<file path="src/rtl/ipf_lcu_feeder.sv">
// Upstream feeder for the IPF filter: walks a 128x128 frame in LCU order, fetches
// per-LCU parameters and streams pixels through a two-entry (output + skid) buffer.
module ipf_lcu_feeder #(
  parameter int IMG_W  = 128,
  parameter int ADDR_W = 14
) (
  input  logic              clk,
  input  logic              reset,
  input  logic              start,
  input  logic [1:0]        cfg_lcu_size,
  output logic              img_rd,
  output logic [ADDR_W-1:0] img_addr,
  input  logic [7:0]        img_data,
  output logic              par_rd,
  output logic [5:0]        par_addr,
  input  logic [23:0]       par_data,
  input  logic              busy,
  output logic              in_en,
  output logic [7:0]        din,
  output logic [1:0]        ipf_type,
  output logic [4:0]        ipf_band_pos,
  output logic              ipf_wo_class,
  output logic [15:0]       ipf_offset,
  output logic [2:0]        lcu_x,
  output logic [2:0]        lcu_y,
  output logic [1:0]        lcu_size,
  output logic              done
);

  localparam int COORD_W = $clog2(IMG_W);

  typedef enum logic [2:0] {
    S_IDLE, S_PARAM, S_PWAIT, S_STREAM, S_DRAIN, S_DONE
  } state_t;

  state_t       state;
  logic [2:0]   nx, ny;          // LCU being fetched/streamed
  logic [5:0]   r, c;            // next pixel to read inside the LCU
  logic [5:0]   smax;
  logic [2:0]   nmax;
  logic [2:0]   shamt;
  logic [COORD_W-1:0] row, col;
  logic         rd_q;            // a read issued last cycle returns data now
  logic         skid_v;
  logic [7:0]   skid_d;
  logic         acc;
  logic         last_acc;
  logic [1:0]   occ;

  always_comb begin
    smax = 6'd63;
    nmax = 3'd1;
    case (lcu_size)
      2'd0: begin smax = 6'd15; nmax = 3'd7; end
      2'd1: begin smax = 6'd31; nmax = 3'd3; end
      default: ;
    endcase
  end

  assign shamt    = 3'd4 + {1'b0, lcu_size};
  assign row      = (COORD_W'(ny) << shamt) + COORD_W'(r);
  assign col      = (COORD_W'(nx) << shamt) + COORD_W'(c);
  assign img_addr = {row, col};
  assign par_addr = ({3'b000, ny} << (2'd3 - lcu_size)) | {3'b000, nx};

  assign acc      = in_en & ~busy;
  // Pixels held plus the one landing now, minus the one leaving: room for one more read?
  assign occ      = {1'b0, in_en} + {1'b0, skid_v} + {1'b0, rd_q} - {1'b0, acc};
  assign img_rd   = (state == S_STREAM) && (occ < 2'd2);
  // Only the final pixel of an LCU leaves with nothing behind it once reads have stopped.
  assign last_acc = acc && !skid_v && !rd_q;

  // NOTE: sequential state uses non-blocking assignments and the reset is sampled on the clock edge.
  always_ff @(posedge clk) begin
    if (!reset) begin
      state        <= S_IDLE;
      nx           <= '0;
      ny           <= '0;
      r            <= '0;
      c            <= '0;
      lcu_size     <= '0;
      par_rd       <= 1'b0;
      done         <= 1'b0;
      ipf_type     <= '0;
      ipf_band_pos <= '0;
      ipf_wo_class <= 1'b0;
      ipf_offset   <= '0;
      lcu_x        <= '0;
      lcu_y        <= '0;
    end else begin
      par_rd <= 1'b0;
      done   <= 1'b0;
      case (state)
        S_IDLE: begin
          if (start) begin
            lcu_size <= (cfg_lcu_size == 2'd3) ? 2'd2 : cfg_lcu_size;
            nx       <= '0;
            ny       <= '0;
            r        <= '0;
            c        <= '0;
            lcu_x    <= '0;
            lcu_y    <= '0;
            par_rd   <= 1'b1;
            state    <= S_PARAM;
          end
        end
        S_PARAM: state <= S_PWAIT;
        S_PWAIT: begin
          ipf_type     <= par_data[23:22];
          ipf_band_pos <= par_data[21:17];
          ipf_wo_class <= par_data[16];
          ipf_offset   <= par_data[15:0];
          lcu_x        <= nx;
          lcu_y        <= ny;
          state        <= S_STREAM;
        end
        S_STREAM: begin
          if (img_rd) begin
            if (c == smax) begin
              c <= '0;
              if (r == smax) begin
                r     <= '0;
                state <= S_DRAIN;
              end else begin
                r <= r + 6'd1;
              end
            end else begin
              c <= c + 6'd1;
            end
          end
        end
        S_DRAIN: begin
          if (last_acc) begin
            if (nx == nmax) begin
              nx <= '0;
              if (ny == nmax) begin
                done  <= 1'b1;
                state <= S_DONE;
              end else begin
                ny     <= ny + 3'd1;
                par_rd <= 1'b1;
                state  <= S_PARAM;
              end
            end else begin
              nx     <= nx + 3'd1;
              par_rd <= 1'b1;
              state  <= S_PARAM;
            end
          end
        end
        S_DONE:  state <= S_IDLE;
        default: state <= S_IDLE;
      endcase
    end
  end

  // Output register plus skid entry; the skid is always older than returning data.
  always_ff @(posedge clk) begin
    if (!reset) begin
      rd_q   <= 1'b0;
      in_en  <= 1'b0;
      din    <= '0;
      skid_v <= 1'b0;
      skid_d <= '0;
    end else begin
      rd_q <= img_rd;
      if (!in_en || !busy) begin
        if (skid_v) begin
          din    <= skid_d;
          in_en  <= 1'b1;
          skid_v <= rd_q;
          skid_d <= img_data;
        end else if (rd_q) begin
          din   <= img_data;
          in_en <= 1'b1;
        end else begin
          in_en <= 1'b0;
        end
      end else if (rd_q) begin
        skid_v <= 1'b1;
        skid_d <= img_data;
      end
    end
  end

endmodule
</file>
<file path="config.mk">
export PLATFORM = ihp-sg13g2
export DESIGN_NAME = ipf_lcu_feeder
export DESIGN_NICKNAME = d
export VERILOG_FILES = /design/src/rtl/ipf_lcu_feeder.sv
export SDC_FILE = /design/constraint.sdc
export NUM_CORES = 1
export LEC_CHECK = 0
export ABC_AREA = 1
export BUFFER_PORTS_ARGS = -buffer_cell sg13g2_buf_2
export CAP_MARGIN = 40
export CORE_ASPECT_RATIO = 2
export CORE_MARGIN = 30
export CORE_UTILIZATION = 30
export CTS_CLUSTER_DIAMETER = 120
export CTS_CLUSTER_SIZE = 5
export DETAILED_ROUTE_END_ITERATION = 12
export PLACE_DENSITY = 0.49
export SLEW_MARGIN = 20
export SYNTH_ARGS = -nofsm -noshare
export SYNTH_HDL_FRONTEND = slang
export SYNTH_SLANG_ARGS = --single-unit
</file>
<file path="constraint.sdc">
create_clock -name clk -period 1.6 [get_ports clk]
set_input_delay 0.08 -clock clk [delete_from_list [all_inputs] [get_ports clk]]
set_output_delay 0.08 -clock clk [all_outputs]
set_load 0.01 [all_outputs]
</file>
==> flow_metrics.tcl, run 1 <==
set metrics [dict create \
    relSlewSlack_pct 90.0 \
    htreeDepth 4 \
    metal2Wirelength_mm 7.55 \
    metal4_usage_pct 0 \
    area_growth_pct 40.4 \
    final_cell_mix "buf_2, dfrbpq_1, tiehi" \
    cp_max_fo 6 \
    pin_count 102 \
    drv_fanout 1 \
    tritoncts "built" \
    synth_area_leader_cell "dfrbpq_1" \
    hp-class "in -> reg" \
    cts_root_buf "buf_8" \
    dieArea_mm2 0.0464 \
    die_y_um 276 \
    metal3WireLength_mm 8.99 \
    via_count 3663 \
    grt_pass1_vias 3931 \
    routed_wl_mm 16.7 \
    post-route-period-util_pct 89.9 \
    finalSetupViolCount 0 \
    max_freq_ghz 0.695 \
    worstSetupPathType "reg -> out" \
    die_w_um 168 \
    nFillCells 1464 \
    period_needed_ns 1.44 \
    ys_seq_area_share_pct 51.8 \
    fin_ws_ns 0.162 \
    synthCells 480 \
    final_layout_size_suffix_gt1_share_pct 18.7 \
    status "finished, violations left" \
    power.leakage_nw 885 \
    clock_sinks 74 \
    ys.warnings.count 1 \
    synthTopCellsByArea "dfrbpq_1, a21oi_1, o21ai_1" \
    insertion_delay_ns 0.30 \
    finalSetupTns_ns 0 \
    use_metal2_pct 10.3 \
    register_area_mm2 0.00363 \
    drtIter0Drc 128 \
    num_rows 57 \
    final_area_mm2 0.00983 \
    grt.total_usage_pct 4.95 \
    utilization_pct 42.4 \
    post_dp_cell_area_mm2 0.00844 \
    vdd_drop_max_mv 7.19 \
    grt_pass1_wl_mm 25.2 \
    synth_cell_types 23 \
    multiInputGateArea_mm2 0.00279 \
    powerDensity_mw_per_mm2 651 \
    cts-buffers-inserted 17 \
    dp_hpwl_mm 13.2 \
    hold_ws_ns 0.0644 \
    wl_per_cell_um 23.3 \
    synth_seq_cells 74 \
    postSynthAreaPerCell_um2 14.6 \
    drc 0 \
    numPortBuffers 101 \
    grtUsagemetal3_pct 9.52 \
    insertedDiodeCount 0 \
    cp_data_required_time_ns 1.52 \
    fp.coreArea_mm2 0.0232 \
    pre_cts_ws_ns 0.243 \
    synth_area_mm2 0.00700 \
    arrival_ns 1.36 \
    vias_per_cell 5.12 \
    busiest_layer "Metal2" \
    ant_nets 0 \
    final_common_cell "buf_2" \
    cts.path.max_buffers 2 \
    critPathLaunchType "register" \
    skew_ns 0.00909 \
    synth_top_area_share_pct 51.8 \
    grt_max_degree 17 \
    place.gp.congestion 0.555 \
    first_pass_iters 4 \
    ys_dominant_reg_cell "dfrbpq_1" \
    worstSetupEndpointType "output port" \
    tap_cells 0 \
    violations "max-fanout violations" \
    hold_violations 0 \
    nets 750 \
    grt_overflow 0 \
    tightest_slew_ns 0.251 \
    max_cap_violations 0 \
    slew_viol_final 0 \
    grt_antenna_before_repair 0 \
    initial_core_util_pct 30.2 \
    clk_pin_slew_worst_paths_ns 0.03 \
    wl_metal4_um 119 \
]
## cells in the mapped netlist, types with 5 or more instances
library cell	number
a21oi_1	62
nand3_1	19
xor2_1	5
inv_1	65
nor2b_1	13
buf_1	27
dfrbpq_1	74
nor2_1	38
xnor2_1	16
o21ai_1	61
nor2_2	8
nand2_1	62
nor3_1	7
a22oi_1	7
## path summary, 6_finish.rpt
check         startpoint          end  slack (ns)  depth (start not counted)
min                 busy        in_en        0.06                          3
max          lcu_size[0]  img_addr[6]        0.16                          8
max reg2reg     state[0]         r[1]        0.24                          8
min reg2reg       din[6]       din[6]        0.28                          2
## sequential cells by signal, indices dropped and copies added (netlist names), 5 cells and up
signal and flops:
din 8, ipf_offset 16, c 6, r 6
ipf_band_pos 5, skid_d 8
## metal layers
metal	up-vias	share of wire [%]
Metal5	-	0
Metal4	0	0.71
Metal3	30	54
Metal2	1635	45
Metal1	1998	-
## timing repair
action	4_1_cts	5_1_grt
endpoints found under the hold margin	33	2
setup buffers	0	5
endpoints found under the setup margin	1	3
pin swaps	0	1
hold buffers	33	2
resized for setup	1	1
gates cloned	0	0
## worst max-delay path: stages (launching register included)
cell and delay [ns]:
dfrbpq_1 0.25, inv_2 0.09, nor2_2 0.12, nand2_1 0.07, o21ai_1 0.07, xor2_1 0.17, a21oi_1 0.10, xnor2_1 0.10
buf_2 0.09
## logic make-up after synthesis
family | Yosys count | synth area share, %
AND/OR/NAND/NOR | 157 | 18.1
other | 1 | 0.104
AO/OA/AOI/OAI | 130 | 17.0
flip-flops | 74 | 51.8
buffers and inverters | 96 | 8.39
multiplexers | 1 | 0.259
XOR/XNOR | 21 | 4.35
## power by group
group | internal [mW] | switching, mW
Sequential | 2.88 | 0.107
Combinational | 0.498 | 0.765
Clock | 1.51 | 0.643
## through the flow
step / power (mW) / std cells
global route: 6.70 / 716
global placement: 4.20 / 653
detailed placement: 4.20 / 653
finish: 6.40 / 716
floorplan: 3.72 / 553
CTS: 6.44 / 709
## final cells by class
cell class | count | area share (%)
Multi-Input combinational cell | 309 | 28.3
Inverter | 67 | 3.76
Timing Repair Buffer | 169 | 17.6
Clock buffer | 17 | 7.62
Sequential cell | 74 | 36.9
Clock inverter | 6 | 0.332
Tie cell | 74 | 5.46
(Power assumes the default switching activity.)
==> inputs of run 2 (changes only) <==
--- a/config.mk
+++ b/config.mk
@@ -14,8 +14,8 @@
 export CTS_CLUSTER_DIAMETER = 120
 export CTS_CLUSTER_SIZE = 5
 export DETAILED_ROUTE_END_ITERATION = 12
+export HOLD_SLACK_MARGIN = 0.1
 export PLACE_DENSITY = 0.49
-export SLEW_MARGIN = 20
 export SYNTH_ARGS = -nofsm -noshare
 export SYNTH_HDL_FRONTEND = slang
 export SYNTH_SLANG_ARGS = --single-unit
==> flow_metrics.tcl, run 2 (synthesized netlist as in run 1, its figures left out) <==
set metrics [dict create \
    status "finished, violations left" \
    violations "max-fanout violations" \
    arrival_ns 1.36 \
    multiInputGateArea_mm2 0.00279 \
    min_to "par_rd" \
    reg.largest.list "ipf_offset x16, din x8, skid_d x8" \
    post-route-period-util_pct 89.9 \
    tap_cells 0 \
    ant_nets 0 \
    final_common_cell "buf_2" \
    busiest_layer "Metal2" \
    utilization_pct 42.6 \
    num_rows 57 \
    grt_pass1_wl_mm 25.3 \
    tritoncts "built" \
    cp_data_required_time_ns 1.52 \
    drv_fanout 1 \
    relSlewSlack_pct 90.0 \
    nets 752 \
    largest_reg_flops 16 \
    hold_ws_ns 0.173 \
    clk_pin_slew_worst_paths_ns 0.03 \
    reg2reg_depth 8 \
    register_area_mm2 0.00363 \
    dieArea_mm2 0.0464 \
    place.gp.congestion 0.555 \
    hp-class "in -> reg" \
    worstSetupEndpointType "output port" \
    insertion_delay_ns 0.30 \
    cp_max_fo 6 \
    grt_pass1_vias 3951 \
    vias_per_cell 5.09 \
    htreeDepth 4 \
    tightest_slew_ns 0.252 \
    grt.total_usage_pct 4.97 \
    worstReg2RegEnd "r[1]" \
    vdd_drop_max_mv 7.19 \
    powerDensity_mw_per_mm2 649 \
    drtIter0Drc 135 \
    area_growth_pct 40.9 \
    grt_max_degree 17 \
    finalSetupViolCount 0 \
    final_cell_mix "buf_2, dfrbpq_1, tiehi" \
    drc 0 \
    via_count 3655 \
    finalSetupTns_ns 0 \
    cts-buffers-inserted 17 \
    grt_antenna_before_repair 0 \
    routed_wl_mm 16.6 \
    period_needed_ns 1.44 \
    metal4_usage_pct 0 \
    wl_per_cell_um 23.2 \
    grt_overflow 0 \
    skew_ns 0.00919 \
    dp_hpwl_mm 13.2 \
    hp-start "start" \
    final_layout_size_suffix_gt1_share_pct 18.7 \
    largest-register "ipf_offset" \
    pin_count 102 \
    fp.coreArea_mm2 0.0232 \
    initial_core_util_pct 30.2 \
    hold_depth 6 \
    cts.path.max_buffers 2 \
    numPortBuffers 101 \
    critPathLaunchType "register" \
    clock_sinks 74 \
    use_metal2_pct 10.4 \
    worstSetupPathType "reg -> out" \
    insertedDiodeCount 0 \
    hold_violations 0 \
    r2r_slack_ns 0.24 \
    first_pass_iters 4 \
    power.leakage_nw 883 \
    slew_viol_final 0 \
    die_w_um 168 \
    r2r_start "state[0]" \
    max_freq_ghz 0.695 \
    grtUsagemetal3_pct 9.53 \
    die_y_um 276 \
    nFillCells 1461 \
    max_cap_violations 0 \
    cts_root_buf "buf_8" \
]
-- run 2: final cells by class --
type                            count  area share, %
Sequential cell                    74           36.7
Multi-Input combinational cell    309           28.3
Timing Repair Buffer              171           17.9
Clock buffer                       17           7.60
Tie cell                           74           5.44
Inverter                           67           3.75
Clock inverter                      6          0.331
-- run 2: timing repair --
action | CTS | global route
hold endpoints to repair | 41 | 0
setup buffers | 0 | 5
endpoints found under the setup margin | 1 | 3
gates cloned | 0 | 0
gates resized for setup | 1 | 1
hold buffers | 37 | 0
pin swaps | 0 | 1
-- run 2: worst max path at each step --
stage,from,endpoint,depth (start not counted)
finish,lcu_size[0],img_addr[6],8
global route,lcu_size[0],img_addr[6],8
CTS,lcu_size[1],img_addr[6],7
detailed placement,state[1],r[1],8
global placement,lcu_size[1],r[5],9
floorplan,state[0],r[5],10
-- run 2: metal layers --
layer	vias to the layer above	wire length [µm]
Metal5	-	0
Metal4	0	77
Metal3	22	8990
Metal2	1630	7580
Metal1	2003	-
-- run 2: worst max-delay path, stage by stage (launching register included) --
cell,delay [ns]
dfrbpq_1,0.25
inv_2,0.09
nor2_2,0.12
nand2_1,0.07
o21ai_1,0.07
xor2_1,0.17
a21oi_1,0.10
xnor2_1,0.10
buf_2,0.09
-- run 2: metrics by stage --
stage / total power [mW] / instance area (µm²) / cells / worst slack (ns)
detailed placement: 4.20 / 8440 / 653 / 0.243
finish: 6.40 / 9860 / 718 / 0.162
floorplan: 3.72 / 7530 / 553 / 0.495
global route: 6.71 / 9860 / 718 / -0.00571
CTS: 6.44 / 9820 / 713 / 0.0162
global placement: 4.20 / 8440 / 653 / 0.232
-- run 2: power breakdown --
| part | switching (mW) | internal (mW) |
|---|---|---|
| registers | 0.107 | 2.88 |
| clock network | 0.643 | 1.51 |
| logic | 0.768 | 0.499 |
==> inputs of run 3 (changes only) <==
--- a/config.mk
+++ b/config.mk
@@ -16,6 +16,7 @@
 export DETAILED_ROUTE_END_ITERATION = 12
 export HOLD_SLACK_MARGIN = 0.1
 export PLACE_DENSITY = 0.49
+export RECOVER_POWER = 25
 export SYNTH_ARGS = -nofsm -noshare
 export SYNTH_HDL_FRONTEND = slang
 export SYNTH_SLANG_ARGS = --single-unit
==> constraint.sdc (replaced) <==
create_clock -name clk -period 1.6 [get_ports clk]
set_input_delay 0.24 -clock clk [delete_from_list [all_inputs] [get_ports clk]]
set_output_delay 0.24 -clock clk [all_outputs]
set_load 0.01 [all_outputs]
==> flow_metrics.tcl, run 3 (synthesized netlist as in run 1, its figures left out) <==
set metrics [dict create \
    grt_pass1_wl_mm 24.9 \
    cp_data_required_time_ns 1.36 \
    finalSetupTns_ns 0 \
    vdd_drop_max_mv 12.6 \
    drv_fanout 1 \
    numPortBuffers 101 \
    insertion_delay_ns 0.30 \
    register_area_mm2 0.00363 \
    htreeDepth 4 \
    via_count 3545 \
    area_growth_pct 33.2 \
    metal4_usage_pct 0 \
    max_freq_ghz 0.663 \
    relSlewSlack_pct 89.6 \
    reg.largest.list "ipf_offset x16, din x8, skid_d x8" \
    first_pass_iters 4 \
    arrival_ns 1.27 \
    wl_per_cell_um 23.7 \
    tightest_slew_ns 0.261 \
    final_cell_mix "tiehi, buf_2, dfrbpq_1" \
    fp.coreArea_mm2 0.0232 \
    status "finished, violations left" \
    ant_nets 0 \
    clk_pin_slew_worst_paths_ns 0.03 \
    worstSetupEndpointType "output port" \
    grt_max_degree 17 \
    post-route-period-util_pct 94.3 \
    utilization_pct 40.3 \
    final_common_cell "tiehi" \
    routed_wl_mm 16.4 \
    final_layout_size_suffix_gt1_share_pct 16.6 \
    powerDensity_mw_per_mm2 678 \
    rsz0062_at_grt "yes" \
    power.leakage_nw 893 \
    cts-buffers-inserted 17 \
    drc 0 \
    tritoncts "built" \
    hold_violations 0 \
    nFillCells 1568 \
    vias_per_cell 5.13 \
    skew_ns 0.0164 \
    drtIter0Drc 113 \
    violations "max-fanout violations" \
    grt_overflow 0 \
    grt_antenna_before_repair 0 \
    initial_core_util_pct 30.2 \
    grtUsagemetal3_pct 9.46 \
    finalSetupViolCount 0 \
    die_y_um 276 \
    hold_depth 3 \
    critPathLaunchType "register" \
    place.gp.congestion 0.553 \
    slew_viol_final 0 \
    tap_cells 0 \
    grt_pass1_vias 3736 \
    multiInputGateArea_mm2 0.00280 \
    dieArea_mm2 0.0464 \
    max_cap_violations 0 \
    hp-class "in -> reg" \
    dp_hpwl_mm 13.3 \
    pin_count 102 \
    busiest_layer "Metal2" \
    cts_root_buf "buf_8" \
    reg2reg_depth 10 \
    power.total_mw 6.32 \
    worstSetupPathType "reg -> out" \
    largest_reg_flops 16 \
    period_needed_ns 1.51 \
    largest-register "ipf_offset" \
    clock_sinks 74 \
    use_metal2_pct 10.2 \
    grt.total_usage_pct 4.91 \
    ctsHoldBuffers 0 \
    cp_max_fo 6 \
    die_w_um 168 \
    cts.path.max_buffers 2 \
    hold_ws_ns 0.134 \
    num_rows 57 \
    nets 725 \
    insertedDiodeCount 0 \
]
-- run 3: path summary, 6_finish.rpt --
check                  end  slack, ns     startpoint
max           img_addr[13]       0.09    lcu_size[0]
min              skid_d[6]       0.13    img_data[6]
max reg2reg           r[5]       0.22       state[0]
min reg2reg  ipf_offset[5]       0.28  ipf_offset[5]
-- run 3: timing repair --
item / CTS / global route
gates resized for setup: 6 / 10
setup endpoints to repair: 4 / 4
cloned: 0 / 0
setup buffers: 2 / 10
pin swaps: 1 / 6
-- run 3: layout make-up --
class | count | area share (%)
Clock buffer | 17 | 8.03
Clock inverter | 6 | 0.350
Inverter | 67 | 4.06
Multi-Input combinational cell | 309 | 30.0
Sequential cell | 74 | 38.9
Tie cell | 74 | 5.76
Timing Repair Buffer | 144 | 12.9
-- run 3: power by group --
part,internal (mW),switching [mW],total (mW)
clock,1.51,0.641,2.15
sequential,2.88,0.0957,2.97
combinational,0.438,0.763,1.20
-- run 3: metal layers --
| metal | part of all wire (%) | vias up | wire length, µm |
|---|---|---|---|
| Metal2 | 44 | 1572 | 7240 |
| Metal1 | - | 1943 | - |
| Metal4 | 0.97 | 0 | 159 |
| Metal5 | 0 | - | 0 |
| Metal3 | 55 | 30 | 8980 |
-- run 3: metrics by stage --
| stage | std cells | instance area [µm²] | worst slack [ns] |
|---|---|---|---|
| 2_1_floorplan | 553 | 7530 | 0.370 |
| 3_3_place_gp | 656 | 8460 | 0.217 |
| 3_5_place_dp | 656 | 8460 | 0.190 |
| 4_1_cts | 681 | 9270 | 0.0246 |
| 5_1_grt | 691 | 9330 | -0.0628 |
| 6_report | 691 | 9330 | 0.0918 |
-- run 3: worst max-delay path, cell delays in order (launching register included) --
cell and delay [ns]:
dfrbpq_2 0.21, inv_4 0.04, nor2_2 0.11, a22oi_1 0.13, xnor2_1 0.16, a21oi_2 0.10
xnor2_1 0.09, buf_2 0.11
